Note: the PDK is modified. The flow below ran on ASAP7 with modified .lib files, in which the cells' delays, pin capacitances and power were randomly rescaled. The results are therefore not those of the original ASAP7. The other PDK files (.lef, .gds, wire RC) are unchanged.

--- src/rtl/i2s_tx_serializer.sv ---
// I2S transmit serializer: one-entry stereo holding buffer with valid/ready,
// bclk/lrck generation from the system clock, MSB-first serial data with the
// MSB one bclk after each lrck edge.
module i2s_tx_serializer #(
  parameter int CLK_DIV      = 2,
  parameter int SAMPLE_WIDTH = 16,
  parameter int SLOT_WIDTH   = 32
) (
  input  logic                    clk,
  input  logic                    reset,
  input  logic [SAMPLE_WIDTH-1:0] leftSampleIn,
  input  logic [SAMPLE_WIDTH-1:0] rightSampleIn,
  input  logic                    sampleValid,
  output logic                    sampleReady,
  output logic                    frameStrobe,
  output logic                    underrun,
  output logic                    bclk,
  output logic                    lrck,
  output logic                    sdata
);

  localparam int CNT_W  = $clog2(2 * SLOT_WIDTH);
  localparam int SLOT_W = $clog2(SLOT_WIDTH);
  localparam int DIV_W  = (CLK_DIV > 1) ? $clog2(CLK_DIV) : 1;
  localparam logic [DIV_W-1:0] DIV_LAST = DIV_W'(CLK_DIV - 1);
  localparam logic [CNT_W-1:0] BIT_LAST = CNT_W'(2 * SLOT_WIDTH - 1);
  localparam logic [CNT_W-1:0] SLOT_LEN = CNT_W'(SLOT_WIDTH);

  logic [DIV_W-1:0]        div_cnt_reg;
  logic                    bclk_reg;
  logic                    lrck_reg;
  logic                    sdata_reg;
  logic [CNT_W-1:0]        bit_cnt_reg;
  logic                    hold_full_reg;
  logic [SAMPLE_WIDTH-1:0] hold_left_reg;
  logic [SAMPLE_WIDTH-1:0] hold_right_reg;
  logic [SAMPLE_WIDTH-1:0] frame_left_reg;
  logic [SAMPLE_WIDTH-1:0] frame_right_reg;
  logic                    ready_reg;
  logic                    strobe_reg;
  logic                    underrun_reg;

  logic                    div_wrap;
  logic                    fall_event;
  logic                    frame_load;
  logic                    accept;
  logic [CNT_W-1:0]        bit_cnt_next;
  logic                    lrck_next;
  logic [SLOT_W-1:0]       slot_idx;
  logic                    sdata_next;
  logic                    hold_full_next;
  logic [SLOT_WIDTH-1:0]   left_slot;
  logic [SLOT_WIDTH-1:0]   right_slot;

  // Slot images: sample bits sit at slot positions 1..SAMPLE_WIDTH, MSB first;
  // position 0 (the bclk right after the lrck edge) and the tail are zero pad.
  genvar gi;
  generate
    for (gi = 0; gi < SLOT_WIDTH; gi++) begin : g_slot
      if (gi >= 1 && gi <= SAMPLE_WIDTH) begin : g_data
        assign left_slot[gi]  = frame_left_reg[SAMPLE_WIDTH-gi];
        assign right_slot[gi] = frame_right_reg[SAMPLE_WIDTH-gi];
      end else begin : g_pad
        assign left_slot[gi]  = 1'b0;
        assign right_slot[gi] = 1'b0;
      end
    end
  endgenerate

  // Falling-edge detection, next bit position and the serial bit it carries.
  always_comb begin
    div_wrap     = (div_cnt_reg == DIV_LAST);
    fall_event   = div_wrap && bclk_reg;
    bit_cnt_next = (bit_cnt_reg == BIT_LAST) ? '0 : bit_cnt_reg + 1'b1;
    frame_load   = fall_event && (bit_cnt_next == '0);
    accept       = sampleValid && ready_reg;
    lrck_next    = (bit_cnt_next >= SLOT_LEN);
    slot_idx     = SLOT_W'(lrck_next ? (bit_cnt_next - SLOT_LEN) : bit_cnt_next);
    sdata_next   = lrck_next ? right_slot[slot_idx] : left_slot[slot_idx];
  end

  // Buffer occupancy: a load empties it; an accept (only possible while empty)
  // fills it and wins over a same-cycle load, which then went out silent.
  always_comb begin
    hold_full_next = hold_full_reg;
    if (frame_load) hold_full_next = 1'b0;
    if (accept)     hold_full_next = 1'b1;
  end

  // Bit clock divider and serial shift timing; outputs change only on bclk fall.
  always_ff @(posedge clk) begin
    if (reset) begin
      div_cnt_reg <= '0;
      bclk_reg    <= 1'b0;
      lrck_reg    <= 1'b1;
      sdata_reg   <= 1'b0;
      bit_cnt_reg <= BIT_LAST;
    end else begin
      div_cnt_reg <= div_wrap ? '0 : div_cnt_reg + 1'b1;
      if (div_wrap) bclk_reg <= ~bclk_reg;
      if (fall_event) begin
        bit_cnt_reg <= bit_cnt_next;
        lrck_reg    <= lrck_next;
        sdata_reg   <= sdata_next;
      end
    end
  end

  // Holding buffer handshake and frame loading with underrun signalling.
  always_ff @(posedge clk) begin
    if (reset) begin
      hold_full_reg   <= 1'b0;
      hold_left_reg   <= '0;
      hold_right_reg  <= '0;
      frame_left_reg  <= '0;
      frame_right_reg <= '0;
      ready_reg       <= 1'b0;
      strobe_reg      <= 1'b0;
      underrun_reg    <= 1'b0;
    end else begin
      if (accept) begin
        hold_left_reg  <= leftSampleIn;
        hold_right_reg <= rightSampleIn;
      end
      if (frame_load) begin
        frame_left_reg  <= hold_full_reg ? hold_left_reg  : '0;
        frame_right_reg <= hold_full_reg ? hold_right_reg : '0;
      end
      hold_full_reg <= hold_full_next;
      ready_reg     <= ~hold_full_next;
      strobe_reg    <= frame_load;
      underrun_reg  <= frame_load && !hold_full_reg;
    end
  end

  assign sampleReady = ready_reg;
  assign frameStrobe = strobe_reg;
  assign underrun    = underrun_reg;
  assign bclk        = bclk_reg;
  assign lrck        = lrck_reg;
  assign sdata       = sdata_reg;

endmodule

--- config.mk ---
export PLATFORM = asap7
export DESIGN_NAME = i2s_tx_serializer
export DESIGN_NICKNAME = d
export VERILOG_FILES = /design/src/rtl/i2s_tx_serializer.sv
export SDC_FILE = /design/constraint.sdc
export NUM_CORES = 1
export LEC_CHECK = 0
export BUFFER_PORTS_ARGS = -buffer_cell BUFx2_ASAP7_75t_R
export CAP_MARGIN = 25
export CORE_UTILIZATION = 45
export CORNER = TC
export DETAILED_ROUTE_END_ITERATION = 6
export PLACE_DENSITY = 0.62
export SYNTH_ARGS = -nofsm -noshare
export SYNTH_HDL_FRONTEND = slang
export SYNTH_SLANG_ARGS = --single-unit
export TC_NLDM_LIB_FILES = /design/modified/asap7sc7p5t_AO_RVT_TT_nldm_211120.lib /design/modified/asap7sc7p5t_INVBUF_RVT_TT_nldm_220122.lib /design/modified/asap7sc7p5t_OA_RVT_TT_nldm_211120.lib /design/modified/asap7sc7p5t_SIMPLE_RVT_TT_nldm_211120.lib /design/modified/asap7sc7p5t_SEQ_RVT_TT_nldm_220123.lib
--- constraint.sdc ---
# times in ps, capacitances in fF
create_clock -name clk -period 308 [get_ports clk]
set_input_delay 15.4 -clock clk [delete_from_list [all_inputs] [get_ports clk]]
set_output_delay 15.4 -clock clk [all_outputs]
set_load 5 [all_outputs]
--- asap7_excerpts/config.mk ---
# Some lines of asap7/config.mk
# The design's config.mk overrides what is set with ?=.
export DONT_USE_CELLS          = *x1p*_ASAP7* *xp*_ASAP7*
export DONT_USE_CELLS          += SDF* ICG*
export PLACE_DENSITY ?= 0.60
export MIN_ROUTING_LAYER       ?= M2
export MIN_CLK_ROUTING_LAYER   ?= M4
export MAX_ROUTING_LAYER       ?= M7
--- asap7_excerpts/tech.lef ---
# Some lines of asap7/lef/asap7_tech_1x_201209.lef
LAYER M2
  TYPE ROUTING ;
  DIRECTION HORIZONTAL ;
  WIDTH 0.018 ;
  PITCH 0.045 0.036 ;
END M2
LAYER M3
  TYPE ROUTING ;
  DIRECTION VERTICAL ;
  PITCH 0.036 ;
  WIDTH 0.018 ;
END M3
LAYER M4
  TYPE ROUTING ;
  DIRECTION HORIZONTAL ;
  PITCH 0.048 ;
  WIDTH 0.024 ;
END M4
LAYER M5
  TYPE ROUTING ;
  DIRECTION VERTICAL ;
  PITCH 0.048 ;
  WIDTH 0.024 ;
END M5
LAYER M6
  TYPE ROUTING ;
  DIRECTION HORIZONTAL ;
  PITCH 0.064 ;
  WIDTH 0.032 ;
END M6
LAYER M7
  TYPE ROUTING ;
  DIRECTION VERTICAL ;
  PITCH 0.064 ;
  WIDTH 0.032 ;
  TYPE ROUTING ;
  DIRECTION VERTICAL ;
END M7
# Some lines of asap7/lef/asap7sc7p5t_28_R_1x_220121a.lef
SITE asap7sc7p5t
  CLASS CORE ;
  SIZE 0.054 BY 0.270 ;
END asap7sc7p5t
--- asap7_excerpts/setRC.tcl ---
# Some lines of asap7/setRC.tcl
# Resistance in kohm and capacitance in fF, per um of wire. Final timing uses extracted values instead.
set_layer_rc -layer M2 -resistance 4.62311E-02 -capacitance 1.84542E-01
set_layer_rc -layer M3 -resistance 3.63251E-02 -capacitance 1.53955E-01
set_layer_rc -layer M4 -resistance 2.03083E-02 -capacitance 1.89434E-01
set_layer_rc -layer M5 -resistance 1.93005E-02 -capacitance 1.71593E-01
set_layer_rc -layer M6 -resistance 1.18619E-02 -capacitance 1.76146E-01
set_layer_rc -layer M7 -resistance 1.25311E-02 -capacitance 1.47030E-01
set_wire_rc -signal -resistance 3.23151E-02 -capacitance 1.73323E-01
set_wire_rc -clock -resistance 5.13971E-02 -capacitance 1.44549E-01
--- asap7_excerpts/modified/cells.lib ---
/* modified .lib: these are not the original PDK's values */
/* Excerpt of the modified library that the flow read. Cells: for some kinds of gate, the type with
   the most instances after synthesis of run 1. It also covers part of the worst setup path after
   layout of run 1. Delay tables are given for some arcs of that path, cut to the rows and columns
   near its slews and loads. Where several tables fit an arc's edges, the slowest sets its delay;
   tables that set no delay on this path are left out. The other tables are samples, cut to their
   first index points. Units and nominal conditions, the same in each file, are given once. Other
   cells, attributes and tables are omitted. */
/* /design/modified/asap7sc7p5t_AO_RVT_TT_nldm_211120.lib (modified) */
library (asap7sc7p5t_AO_RVT_TT_nldm_211120) {
  delay_model : table_lookup;
  capacitive_load_unit (1,ff);
  leakage_power_unit : "1pW";
  time_unit : "1ps";
  voltage_unit : "1V";
  nom_voltage : 0.7;
  lu_table_template (delay_template_7x7_x1) {
    variable_1 : input_net_transition;
    variable_2 : total_output_net_capacitance;
  }
  cell (AO21x1_ASAP7_75t_R) {
    area : 0.08748;
    leakage_power () {
      value : 105.56;
    }
    pin (Y) {
      direction : output;
      function : "(A1 * A2) + (B)";
      timing () {
        related_pin : "A1";
        timing_sense : positive_unate;
        timing_type : combinational;
        cell_fall (delay_template_7x7_x1) {
          index_1 ("5, 10");
          index_2 ("0.72, 1.44");
          values ( \
            "19.112, 22.0587", \
            "20.5334, 23.4839" \
          );
        }
      }
    }
    pin (A1) {
      direction : input;
      capacitance : 0.550465;
    }
    pin (A2) {
      direction : input;
      capacitance : 0.56432;
    }
    pin (B) {
      direction : input;
      capacitance : 0.56503;
    }
  }
  cell (AO33x2_ASAP7_75t_R) {
    area : 0.1458;
    pin (Y) {
      direction : output;
      function : "(A1 * A2 * A3) + (B1 * B2 * B3)";
      timing () {
        related_pin : "B1";
        timing_sense : positive_unate;
        timing_type : combinational;
        when : "(A1 * A2 * !A3 * B2 * B3)";
        cell_fall (delay_template_7x7_x1) {
          index_1 ("5, 10, 20");
          index_2 ("1.44, 2.88");
          values ( \
            "36.7495, 40.8019", \
            "38.0384, 42.0704", \
            "40.7962, 44.8347" \
          );
        }
      }
    }
    pin (A1) {
      direction : input;
      capacitance : 0.48776;
    }
    pin (A2) {
      direction : input;
      capacitance : 0.424676;
    }
    pin (A3) {
      direction : input;
      capacitance : 0.457543;
    }
    pin (B1) {
      direction : input;
      capacitance : 0.520192;
    }
    pin (B2) {
      direction : input;
      capacitance : 0.463209;
    }
    pin (B3) {
      direction : input;
      capacitance : 0.484144;
    }
  }
}
/* /design/modified/asap7sc7p5t_INVBUF_RVT_TT_nldm_220122.lib (modified) */
library (asap7sc7p5t_INVBUF_RVT_TT_nldm_211120) {
  lu_table_template (delay_template_7x7_x1) {
    variable_1 : input_net_transition;
    variable_2 : total_output_net_capacitance;
  }
  cell (BUFx2_ASAP7_75t_R) {
    area : 0.0729;
    leakage_power () {
      value : 102.319;
    }
    pin (Y) {
      direction : output;
      function : "A";
      timing () {
        related_pin : "A";
        timing_sense : positive_unate;
        timing_type : combinational;
        cell_rise (delay_template_7x7_x1) {
          index_1 ("5, 10, 20");
          index_2 ("1.44, 2.88, 5.76");
          values ( \
            "12.3402, 14.7562, 19.1099", \
            "13.6355, 16.0008, 20.4342", \
            "15.9895, 18.3708, 22.7053" \
          );
        }
      }
    }
    pin (A) {
      direction : input;
      capacitance : 0.678534;
    }
  }
  cell (INVx1_ASAP7_75t_R) {
    area : 0.04374;
    leakage_power () {
      value : 66.5064;
    }
    pin (Y) {
      direction : output;
      function : "!A";
      timing () {
        related_pin : "A";
        timing_sense : negative_unate;
        timing_type : combinational;
        cell_rise (delay_template_7x7_x1) {
          index_1 ("20, 40");
          index_2 ("2.88, 5.76, 11.52");
          values ( \
            "24.5509, 37.6507, 63.8485", \
            "32.7539, 46.3558, 72.5151" \
          );
        }
      }
    }
    pin (A) {
      direction : input;
      capacitance : 0.756312;
    }
  }
}
/* /design/modified/asap7sc7p5t_OA_RVT_TT_nldm_211120.lib (modified) */
library (asap7sc7p5t_OA_RVT_TT_nldm_211120) {
  lu_table_template (delay_template_7x7_x1) {
    variable_1 : input_net_transition;
    variable_2 : total_output_net_capacitance;
  }
  power_lut_template (power_template_7x7_x1) {
    variable_1 : input_transition_time;
    variable_2 : total_output_net_capacitance;
  }
  cell (OA211x2_ASAP7_75t_R) {
    area : 0.11664;
    leakage_power () {
      value : 210.733;
    }
    pin (Y) {
      direction : output;
      function : "(A1 * B * C) + (A2 * B * C)";
      timing () {
        related_pin : "C";
        timing_sense : positive_unate;
        timing_type : combinational;
        when : "(A1 * A2 * B)";
        cell_fall (delay_template_7x7_x1) {
          index_1 ("5, 10");
          index_2 ("1.44, 2.88");
          values ( \
            "31.825, 35.3122", \
            "33.2372, 36.7447" \
          );
        }
      }
      internal_power () {
        related_pin : "C";
        when : "(!A1 * A2 * B)";
        rise_power (power_template_7x7_x1) {
          index_1 ("5, 10, 20");
          index_2 ("1.44, 2.88");
          values ( \
            "0.171504, 0.177137", \
            "0.169708, 0.175468", \
            "0.168428, 0.173747" \
          );
        }
      }
    }
    pin (A1) {
      direction : input;
      capacitance : 0.42464;
    }
    pin (A2) {
      direction : input;
      capacitance : 0.44971;
    }
    pin (B) {
      direction : input;
      capacitance : 0.342616;
    }
    pin (C) {
      direction : input;
      capacitance : 0.351875;
    }
  }
}
/* /design/modified/asap7sc7p5t_SIMPLE_RVT_TT_nldm_211120.lib (modified) */
library (asap7sc7p5t_SIMPLE_RVT_TT_nldm_211120) {
  lu_table_template (delay_template_7x7_x1) {
    variable_1 : input_net_transition;
    variable_2 : total_output_net_capacitance;
  }
  power_lut_template (power_template_7x7_x1) {
    variable_1 : input_transition_time;
    variable_2 : total_output_net_capacitance;
  }
  cell (AND2x2_ASAP7_75t_R) {
    area : 0.08748;
    leakage_power () {
      value : 121.327;
    }
    pin (Y) {
      direction : output;
      function : "(A * B)";
      timing () {
        related_pin : "A";
        timing_sense : positive_unate;
        timing_type : combinational;
        cell_rise (delay_template_7x7_x1) {
          index_1 ("5, 10, 20");
          index_2 ("1.44, 2.88, 5.76");
          values ( \
            "17.0708, 20.2186, 25.6877", \
            "18.1349, 21.2732, 26.7634", \
            "20.1629, 23.2959, 28.772" \
          );
        }
      }
    }
    pin (A) {
      direction : input;
      capacitance : 0.434993;
    }
    pin (B) {
      direction : input;
      capacitance : 0.47369;
    }
  }
  cell (NAND2x1_ASAP7_75t_R) {
    area : 0.08748;
    leakage_power () {
      value : 81.1996;
    }
    pin (Y) {
      direction : output;
      function : "(!A) + (!B)";
      timing () {
        related_pin : "A";
        timing_sense : negative_unate;
        timing_type : combinational;
        cell_rise (delay_template_7x7_x1) {
          index_1 ("5, 10");
          index_2 ("0.72, 1.44, 2.88");
          values ( \
            "14.0091, 18.0108, 25.8158", \
            "16.3249, 20.4579, 28.2369" \
          );
        }
      }
      internal_power () {
        related_pin : "B";
        rise_power (power_template_7x7_x1) {
          index_1 ("5, 10");
          index_2 ("0.72, 1.44");
          values ( \
            "0.126032, 0.131045", \
            "0.121074, 0.125002" \
          );
        }
      }
    }
    pin (A) {
      direction : input;
      capacitance : 0.930772;
    }
    pin (B) {
      direction : input;
      capacitance : 0.930911;
    }
  }
  cell (NOR2x1_ASAP7_75t_R) {
    area : 0.08748;
    leakage_power () {
      value : 101.758;
    }
    pin (Y) {
      direction : output;
      function : "(!A * !B)";
      timing () {
        related_pin : "A";
        timing_sense : negative_unate;
        timing_type : combinational;
        cell_rise (delay_template_7x7_x1) {
          index_1 ("5, 10");
          index_2 ("0.72, 1.44");
          values ( \
            "12.8197, 16.695", \
            "14.8966, 18.8025" \
          );
        }
      }
    }
    pin (A) {
      direction : input;
      capacitance : 0.951292;
    }
    pin (B) {
      direction : input;
      capacitance : 0.966321;
    }
  }
  cell (OR3x1_ASAP7_75t_R) {
    area : 0.08748;
    leakage_power () {
      value : 73.102;
    }
    pin (Y) {
      direction : output;
      function : "(A) + (B) + (C)";
      timing () {
        related_pin : "A";
        timing_sense : positive_unate;
        timing_type : combinational;
        cell_fall (delay_template_7x7_x1) {
          index_1 ("20, 40");
          index_2 ("0.72, 1.44");
          values ( \
            "24.3178, 27.2592", \
            "28.805, 31.8129" \
          );
        }
      }
    }
    pin (A) {
      direction : input;
      capacitance : 0.751216;
    }
    pin (B) {
      direction : input;
      capacitance : 0.702389;
    }
    pin (C) {
      direction : input;
      capacitance : 0.702752;
    }
  }
  cell (XNOR2x1_ASAP7_75t_R) {
    area : 0.17496;
    leakage_power () {
      value : 153.35;
    }
    pin (Y) {
      direction : output;
      function : "(A * B) + (!A * !B)";
    }
    pin (A) {
      direction : input;
      capacitance : 1.7171;
    }
    pin (B) {
      direction : input;
      capacitance : 1.71348;
    }
  }
  cell (XNOR2x2_ASAP7_75t_R) {
    area : 0.16038;
    pin (Y) {
      direction : output;
      function : "(A * B) + (!A * !B)";
      timing () {
        related_pin : "A";
        timing_sense : negative_unate;
        timing_type : combinational;
        when : "!B";
        cell_fall (delay_template_7x7_x1) {
          index_1 ("10, 20, 40, 80");
          index_2 ("2.88, 5.76");
          values ( \
            "47.2676, 54.4334", \
            "51.0074, 58.1802", \
            "56.6532, 63.8351", \
            "64.5317, 71.6965" \
          );
        }
      }
    }
    pin (A) {
      direction : input;
      capacitance : 1.0991;
    }
    pin (B) {
      direction : input;
      capacitance : 1.06259;
    }
  }
}
/* /design/modified/asap7sc7p5t_SEQ_RVT_TT_nldm_220123.lib (modified) */
library (asap7sc7p5t_SEQ_RVT_TT_nldm_220123) {
  lu_table_template (delay_template_7x7) {
    variable_1 : input_net_transition;
    variable_2 : total_output_net_capacitance;
  }
  power_lut_template (passive_power_template_7x1) {
    variable_1 : input_transition_time;
  }
  cell (DFFHQNx1_ASAP7_75t_R) {
    area : 0.2916;
    leakage_power () {
      value : 245.819;
    }
    pin (QN) {
      direction : output;
      function : "IQN";
      timing () {
        related_pin : "CLK";
        timing_sense : non_unate;
        timing_type : rising_edge;
        cell_fall (delay_template_7x7) {
          index_1 ("10, 20, 40");
          index_2 ("1.44, 2.88, 5.76");
          values ( \
            "37.7039, 43.6918, 52.6391", \
            "40.0604, 46.0471, 54.9966", \
            "44.1136, 50.0991, 59.0501" \
          );
        }
      }
    }
    pin (CLK) {
      direction : input;
      capacitance : 0.507968;
      internal_power () {
        when : "(!D * !QN)";
        fall_power (passive_power_template_7x1) {
          index_1 ("5, 10, 20");
          values ( \
            "0.482023, 0.47914, 0.474185" \
          );
        }
      }
    }
    pin (D) {
      direction : input;
      capacitance : 0.59794;
    }
    ff (IQN,IQNN) {
      clocked_on : "CLK";
      next_state : "!D";
    }
  }
}
Results with the modified .lib:
Cells and area after synthesis of run 1, for the excerpt's cell types:

Cells by type
* DFFHQNx1: count 77, area 22.453 sq um
* BUFx2: count 50, area 3.645 sq um
* NAND2x1: count 46, area 4.024 sq um
* OA211x2: count 40, area 4.666 sq um
* INVx1: count 18, area 0.787 sq um
* OR3x1: count 14, area 1.225 sq um
* AO21x1: count 13, area 1.137 sq um
* AND2x2: count 12, area 1.050 sq um
* NOR2x1: count 8, area 0.700 sq um
* XNOR2x1: count 1, area 0.175 sq um
* XNOR2x2: count 1, area 0.160 sq um
* AO33x2: count 1, area 0.146 sq um
* types not in the excerpt (18): count 63, area 8.179 sq um
* all cells: count 344, area 48.347 sq um

Worst setup path after layout of run 1, arc by arc:

With extracted wires. A load is pins plus wire; the timer also models wire resistance, so a delay can differ from the table's value at that load.

* path type: reg2reg
* clock arrival at the launching flip-flop: 49.7 ps

Arcs
* DFFHQNx1: timing arc CLK to QN, edges rise to fall, input wire delay 0.0 ps, input slew 28.7 ps, fanout 6, load capacitance 4.87 fF, arc delay 53.6 ps, arrival at the output 103.2 ps
* INVx1: timing arc A to Y, edges fall to rise, input wire delay 0.8 ps, input slew 36.5 ps, fanout 4, load capacitance 2.99 fF, arc delay 31.7 ps, arrival at the output 135.8 ps
* XNOR2x2: timing arc A to Y, edges rise to fall, input wire delay 0.3 ps, input slew 39.6 ps, fanout 4, load capacitance 3.04 fF, arc delay 56.8 ps, arrival at the output 192.8 ps
* OR3x1: timing arc A to Y, edges fall to fall, input wire delay 0.4 ps, input slew 21.6 ps, fanout 1, load capacitance 0.64 fF, arc delay 24.4 ps, arrival at the output 217.6 ps
* OA211x2: timing arc C to Y, edges fall to fall, input wire delay 0.0 ps, input slew 9.3 ps, fanout 1, load capacitance 0.75 fF, arc delay 31.3 ps, arrival at the output 249.0 ps
* OR3x1: timing arc B to Y, edges fall to fall, input wire delay 0.1 ps, input slew 11.2 ps, fanout 1, load capacitance 0.57 fF, arc delay 23.1 ps, arrival at the output 272.1 ps
* AO21x1: timing arc A1 to Y, edges fall to fall, input wire delay 0.0 ps, input slew 9.2 ps, fanout 1, load capacitance 0.57 fF, arc delay 19.7 ps, arrival at the output 291.8 ps
* AO33x2: timing arc B1 to Y, edges fall to fall, input wire delay 0.0 ps, input slew 9.1 ps, fanout 1, load capacitance 0.72 fF, arc delay 35.8 ps, arrival at the output 327.6 ps

* arrival time: 327.7 ps
* data required time: 353.1 ps
* setup slack: 25.4 ps

Results with the modified .lib:
==> impl_metrics.tcl, run 1 <==
set metrics [dict create \
    outcome "finished, final reports clean" \
    peakVddDrop_uv 3010 \
    via_per_inst 6.33 \
    wl_um 808 \
    syn_nets 379 \
    arrival_ps 328 \
    die_h_um 12.4 \
    path_cells "INVx1, XNOR2x2, OR3x1, OA211x2, OR3x1, AO21x1, AO33x2" \
    leakage_uw 0.0489 \
    cp.required_ps 353 \
    dpl.hpwl_um 540 \
    crit_start "bit_cnt_reg[2]" \
    layout-drive-gt1-share_pct 47.6 \
    htree_num_levels 3 \
    grt_usage_pct 6.81 \
    rsz0062_at_grt "no" \
    clk_path_buf_depth 2 \
    slowest_delay_ps 57 \
    slowest_stage "XNOR2x2" \
    mostFrequentLayoutCells "115 x BUFx2, 77 x DFFHQNx1, 46 x NAND2x1, 40 x OA211x2, 29 x OAI22x1" \
    cts_setup_buffers 0 \
    finalSetupViolations 0 \
    clock-root-buffer "BUFx2" \
    ys_ff_latch 77 \
    grt_max_degree 66 \
    worst_pin_slew_ps 80.2 \
    port_buffers 40 \
    gr-total-overflow 0 \
    ant_nets 0 \
    wl_per_cell_um 1.64 \
    drcViolationCount 0 \
    yosysSeqAreaShare_pct 46.4 \
    ios 41 \
    path_common_cell "OR3x1" \
    post_cts_resize_count 0 \
    fin_setup_tns_ps 0 \
    ys_warn_count 1 \
    die_area_um2 153 \
    grt_pass1_wl_um 1330 \
    fmax_mhz 3540 \
    endpoint_kind "flip-flop" \
    dr.pass1.iters 3 \
    hold_path.class "input pin to flip-flop" \
    clk_latency_ps 50 \
    critical-path-top-delay-family "compound AO/OA/AOI/OAI gates" \
    layout_commonest_cell "BUFx2" \
    crit_path_max_fanout 6 \
    place_congestion 0.578 \
    syn_area_um2 48.3 \
    path_buf_inv 1 \
    r2r-start "bit_cnt_reg[2]" \
    worstSetupStartpointType "flip-flop" \
    place_area_um2 50.1 \
    cts.clk_slew.worst_paths_ps 29 \
    synth_cell_types 30 \
    hold_buffers 48 \
    start_util_pct 45.7 \
    hold_viol_final 0 \
    fin_crit_ps 283 \
    cap_viol_max_count 0 \
    vias 3128 \
    fin_area_um2 56.3 \
    core_um2 106 \
    initialDrtViolationCount 147 \
    maxSlewViolCount 0 \
    nNetsFinal 448 \
    die_w_um 12.4 \
    syn_inst 344 \
    rows 38 \
    hp-start "leftSampleIn[12]" \
    grt_pass1_vias 2996 \
    crit_type "flip-flop to flip-flop" \
    cts.sinks 77 \
    synth.avg_cell_area_um2 0.141 \
    num-fill-cells 558 \
    cts_tree "done" \
    cts_buffers 9 \
    finalCritPeriodShare_pct 91.8 \
    diodes 0 \
    p_per_area_nw_per_um2 9630 \
    syn2layout_area_growth_pct 16.5 \
    relSlewSlack_pct 74.9 \
    skew_ps 5.76 \
]
[worst min-delay path, stage by stage]
cell and delay [ps]:
BUFx2 11, BUFx2 12, OA211x2 25
[where the power goes]
part	switching (µW)	leakage, µW	total [µW]	internal, µW
clock	108	0.00139	177	69.0
sequential	12.6	0.0182	275	262
combinational	44.3	0.0293	90.8	46.5
total	165	0.0489	542	377
[routing by layer]
layer  track usage (%)  share of wire, %  wire length [µm]
M7                   0                 0                 0
M5                2.86               3.8                31
M3                12.7                47               383
M4                2.79               6.3                51
M6                   0                 0                 0
M2                15.2                42               341
[kinds of logic (layout without fill, tap and decap cells)]
group                  Yosys count  in the layout  synth area share (%)
flip-flops                      77             77                  46.4
AND/OR/NAND/NOR                 91             91                  16.8
buffers and inverters           74            148                  10.6
XOR/XNOR                         3              3                  1.03
AO/OA/AOI/OAI                   99             99                  25.2
[path summary, 6_finish.rpt]
kind	endpoint	slack [ps]	cells past startpoint
setup / recovery	sdata	25	7
setup reg to reg	sdata	25	7
hold / removal	hold_left_reg[12]	4	3
hold reg to reg	frame_left_reg[10]	33	1
[per-stage QoR]
stage / worst slack (ps) / instances / util, % / hold WS, ps / power [µW]
after global routing: 18.4 / 494 / 53.2 / 0.0763 / 560
after CTS: 26.5 / 478 / 52.1 / 0.000520 / 542
final: 25.4 / 494 / 53.2 / 4.35 / 542
after detailed placement: 32.5 / 414 / 47.3 / 37.5 / 362
after global placement: 35.5 / 414 / 47.3 / 37.2 / 362
after floorplan: 42.6 / 344 / - / 17.9 / 360
[cell usage after synthesis]
cell type	instances	area share [%]
DFFHQNx1	77	46
OA211x2	40	9.7
AND2x2	12	2.2
OR2x4	1	0.24
OR2x2	4	0.72
AOI21x1	3	0.72
AOI211x1	1	0.36
XOR2x2	1	0.33
OR3x1	14	2.5
BUFx2	50	7.5
OAI22x1	29	8.7
OA21x2	6	1.3
AND3x1	3	0.54
INVx1	18	1.6
BUFx6f	2	0.60
XNOR2x2	1	0.33
AO221x1	1	0.30
AO32x1	2	0.48
BUFx4f	1	0.24
XNOR2x1	1	0.36
BUFx3	3	0.54
AO21x1	13	2.4
NOR2x1	8	1.4
AOI22x1	1	0.30
OR3x2	1	0.21
AND5x1	1	0.24
OA222x2	2	0.72
AO33x2	1	0.30
NAND2x1	46	8.3
NAND3x1	1	0.33
[final cells by class]
class / count / area [µm²] / share of cell area (%)
clock inverter: 1 / 0.102 / 0.181
clock buffer: 15 / 1.44 / 2.56
timing repair buffer: 114 / 8.51 / 15.1
multi-input combinational: 193 / 20.8 / 36.9
sequential: 77 / 22.5 / 39.9
tap: 76 / 2.22 / 3.94
inverter: 18 / 0.787 / 1.40
Note: power is estimated with default switching activity, not from simulation.
==> run 2, diff against run 1 <==
- SETUP_SLACK_MARGIN: unset -> 30.0
Results with the modified .lib:
==> run 2 against run 1 <==
  * Cell count increased by 0.61%
  * Sequential power about the same
  * First-iteration DRC count unchanged
  * Register-to-register slack improved by 12 ps
  * Critical path type unchanged
==> impl_metrics.tcl, run 2 (synthesis gave the netlist of run 1 again) <==
set metrics [dict create \
    layout-drive-gt1-share_pct 48.9 \
    dpl.hpwl_um 540 \
    crit_path_max_fanout 4 \
    routedLengthm2_um 345 \
    peakVddDrop_uv 3030 \
    critical-path-top-delay-family "compound AO/OA/AOI/OAI gates" \
    rsz0062_at_grt "no" \
    dr_wl_m3_um 383 \
    cts_tree "done" \
    hold_path.class "input pin to flip-flop" \
    diodes 0 \
    ant_nets 0 \
    cts_buffers 9 \
    cap_viol_max_count 0 \
    wl_m4_um 52 \
    ios 41 \
    outcome "finished, final reports clean" \
    port_buffers 40 \
    cts.clk_slew.worst_paths_ps 28 \
    slowest_delay_ps 53 \
    p_per_area_nw_per_um2 9610 \
    num-fill-cells 565 \
    fin_setup_tns_ps 0 \
    path_cells "NOR2x1, XNOR2x2, OR3x1, OA211x2, OR3x1, AO21x1, AO33x2" \
    gr-total-overflow 0 \
    cp.required_ps 353 \
    maxSlewViolCount 0 \
    leakage_uw 0.0497 \
    path_common_cell "OR3x1" \
    reg2reg_depth 7 \
    layout_commonest_cell "BUFx2" \
    path_depth 7 \
    drcViolationCount 0 \
    wl_per_cell_um 1.64 \
    crit_type "flip-flop to flip-flop" \
    path_buf_inv 0 \
    core_um2 106 \
    endpoint_kind "flip-flop" \
    worstSetupStartpointType "flip-flop" \
    dr.pass1.iters 3 \
    arrival_ps 316 \
    grt_usage_pct 6.87 \
    wl_um 814 \
    initialDrtViolationCount 147 \
    clk_latency_ps 50 \
    clock-root-buffer "BUFx2" \
    finalSetupViolations 0 \
    rows 38 \
    worst_pin_slew_ps 77.7 \
    multi_input_area_um2 20.9 \
    fin_area_um2 56.7 \
    start_util_pct 45.7 \
    die_area_um2 153 \
    grt_pass1_vias 3009 \
    fmax_mhz 3700 \
    mostFrequentLayoutCells "115 x BUFx2, 75 x DFFHQNx1, 46 x NAND2x1, 40 x OA211x2, 29 x OAI22x1" \
    skew_ps 5.64 \
    via_per_inst 6.29 \
    grt_max_degree 66 \
    r2r-start "bit_cnt_reg[0]" \
    cts.sinks 77 \
    seq_area_um2 22.5 \
    clk_path_buf_depth 2 \
    syn2layout_area_growth_pct 17.3 \
    relSlewSlack_pct 75.7 \
    die_h_um 12.4 \
    whs_path_depth 3 \
    finalCritPeriodShare_pct 87.7 \
    grt_pass1_wl_um 1340 \
    place_area_um2 50.1 \
    vias 3125 \
    htree_num_levels 3 \
    hold_viol_final 0 \
    crit_start "bit_cnt_reg[0]" \
    top_layer_used "M5" \
    die_w_um 12.4 \
    nNetsFinal 451 \
    place_congestion 0.578 \
    fin_crit_ps 270 \
    hp-start "leftSampleIn[12]" \
    slowest_stage "XNOR2x2" \
]
[run 2: cell count changes in the layout (fill, tap and decap cells not counted), sizes merged]
cell	change
BUF	+3
[run 2: layer usage]
metal	GRT usage, %	vias up
M7	0	-
M6	0	0
M5	2.86	0
M4	2.79	38
M3	13.0	117
M2	15.3	1659
M1	-	1311
[run 2: worst paths after layout]
check / slack, ps / end
worst min register to register: 33 / frame_left_reg[10]
worst max-delay path: 38 / sdata
worst min-delay path: 4 / hold_left_reg[12]
worst max register to register: 38 / sdata
[run 2: per-stage QoR]
stage,std cells,hold WS [ps],util (%),setup slack [ps],power [µW]
floorplan,344,17.9,-,42.6,360
finish,497,4.39,53.6,37.8,545
detailed placement,414,37.5,47.3,32.5,362
global placement,414,37.2,47.3,35.5,362
global route,497,0.0763,53.6,31.2,562
CTS,479,0.000520,52.2,30.2,542
[run 2: timing repair]
item	in CTS	in global routing
setup buffers	1	2
hold buffers	48	16
endpoints found under the setup margin	1	7
hold endpoints to repair	41	16
cloned	0	0
resized for setup	3	2
[run 2: report_power, final]
group	total [µW]	internal, µW	switching (µW)
Clock	177	69.0	108
Combinational	93.3	48.0	45.2
Sequential	274	262	12.4
Total	545	379	166
[run 2: area by class of cell]
class	instances	share of cell area [%]
clock buffers	15	2.54
clock inverters	1	0.180
inverters	18	1.44
multi-input cells	193	36.8
flip-flops and latches	77	39.6
well taps	76	3.91
repair buffers	117	15.5
[run 2: tightest hold or removal path, stage by stage]
cell     delay (ps)
BUFx2            11
BUFx2            12
OA211x2          25
==> run 3, diff against run 2 <==
- PLACE_DENSITY: 0.62 -> 0.74
Results with the modified .lib:
==> run 3 against run 2 <==
  * Register-to-register slack lost 6 ps
  * Cell count rose by 0.60%
  * Sequential power about the same
==> impl_metrics.tcl, run 3 (synthesis gave the netlist of run 1 again) <==
set metrics [dict create \
    power.share.combinational_pct 14.9 \
    dr_wl_m3_um 385 \
    rows 38 \
    p_int_uw 468 \
    swShare_pct 27.6 \
    grt_pass1_vias 3040 \
    final_cells 500 \
    dr.pass1.iters 4 \
    peakVddDrop_uv 3060 \
    cts.clk_slew.worst_paths_ps 32 \
    clk_path_buf_depth 2 \
    port_buffers 40 \
    htree_num_levels 3 \
    relSlewSlack_pct 65.9 \
    nNetsFinal 454 \
    cts.sinks 77 \
    finalSetupViolations 0 \
    core_um2 106 \
    drcViolationCount 0 \
    finalCritPeriodShare_pct 89.6 \
    power_frac_seq_pct 42.5 \
    crit_path_max_fanout 9 \
    p_per_area_nw_per_um2 11100 \
    clkPwrFrac_pct 42.7 \
    ant_nets 0 \
    worstSetupStartpointType "flip-flop" \
    layout_commonest_cell "BUFx2" \
    grt_max_degree 66 \
    place_congestion 0.570 \
    diodes 0 \
    rsz0062_at_grt "no" \
    cap_viol_max_count 0 \
    reg2reg_slack_ps 32 \
    endpoint_kind "flip-flop" \
    wl_um 806 \
    start_util_pct 45.7 \
    hold_viol_final 0 \
    grt_pass1_wl_um 1340 \
    post-place-cells 411 \
    finalPower_uw 646 \
    fin_crit_ps 276 \
    crit_type "flip-flop to flip-flop" \
    arrival_ps 321 \
    maxSlewViolCount 0 \
    worst_pin_slew_ps 109 \
    wl_per_cell_um 1.61 \
    vias 3194 \
    cts_buffers 9 \
    via_per_inst 6.39 \
    final_util_pct 55.1 \
    cp.required_ps 353 \
    fmax_mhz 3620 \
    leakage_uw 0.0519 \
    reg2reg_depth 8 \
    mostFrequentLayoutCells "114 x BUFx2, 76 x DFFHQNx1, 46 x NAND2x1, 40 x OA211x2, 29 x OAI22x1" \
    syn2layout_area_growth_pct 20.6 \
    r2r-start "bit_cnt_reg[0]" \
    r2r-end "sdata" \
    layout-drive-gt1-share_pct 49.5 \
    grt_usage_pct 6.74 \
    cts_tree "done" \
    die_w_um 12.4 \
    p_switching_uw 178 \
    wl_m4_um 58 \
    gr-total-overflow 0 \
    fin_setup_tns_ps 0 \
    initialDrtViolationCount 75 \
    skew_ps 4.81 \
    die_area_um2 153 \
    hold_path.class "input pin to flip-flop" \
    routedLengthm2_um 335 \
    critical_path.endpoint "sdata" \
    outcome "finished, final reports clean" \
    clk_latency_ps 49 \
    clock-root-buffer "BUFx2" \
    dpl.hpwl_um 518 \
    die_h_um 12.4 \
    crit_start "bit_cnt_reg[0]" \
    ios 41 \
]
[run 3: routing by layer]
metal | vias up | GRT usage (%) | share of wire, %
M7 | - | 0 | 0
M6 | 0 | 0 | 0
M5 | 0 | 2.42 | 3.3
M4 | 40 | 2.34 | 7.2
M3 | 143 | 13.1 | 48
M2 | 1695 | 15.2 | 42
M1 | 1316 | - | -
[run 3: power groups by stage]
| stage | Clock (µW) | Combinational, µW | Sequential [µW] |
|---|---|---|---|
| 5_1_grt | 286 | 101 | 275 |
| 6_report | 276 | 96.1 | 274 |
| 4_1_cts | 278 | 91.1 | 274 |
| 2_1_floorplan | 0 | 77.2 | 282 |
| 3_5_place_dp | 0 | 76.0 | 285 |
| 3_3_place_gp | 0 | 75.2 | 285 |
[run 3: layout make-up]
type / instances / area (µm²)
Sequential cell: 77 / 22.5
Tap cell: 76 / 2.22
Fill cell: 500 / 47.5
Clock inverter: 2 / 0.160
Multi-Input combinational cell: 193 / 20.9
Inverter: 18 / 0.831
Clock buffer: 14 / 2.58
Timing Repair Buffer: 120 / 9.10
[run 3: worst min-delay path by stage]
| stage | startpoint | end | slack (ps) | depth (start not counted) |
|---|---|---|---|---|
| after floorplan | reset | frame_right_reg[12] | 18 | 1 |
| after global placement | frame_right_reg[7] | frame_right_reg[7] | 38 | 1 |
| after detailed placement | frame_right_reg[7] | frame_right_reg[7] | 37 | 1 |
| after CTS | reset | bit_cnt_reg[1] | 10 | 3 |
| after global routing | rightSampleIn[1] | hold_right_reg[1] | 8 | 4 |
| final | reset | lrck | 11 | 3 |
[run 3: per-stage QoR]
stage / setup WS, ps / hold WS (ps) / cell area [µm²]
after floorplan: 42.6 / 17.9 / 48.3
after CTS: 31.6 / 9.65 / 57.7
final: 32.1 / 11.0 / 58.3
after detailed placement: 18.5 / 36.7 / 49.9
after global routing: 27.6 / 7.59 / 58.3
after global placement: 27.6 / 37.6 / 49.9
[run 3: critical path, stage by stage, from the launching register on]
cell      delay (ps)
DFFHQNx1          49
BUFx3             19
OR3x2             33
OR2x6             27
OA211x2           31
OA211x2           31
OR3x1             24
AO21x1            21
AO33x2            36
[run 3: repair_timing]
action	in CTS	in global routing
hold buffers	65	0
setup buffers	3	5
pin swaps	0	4
gates resized for setup	3	4
endpoints found under the setup margin	3	23
hold endpoints to repair	42	0
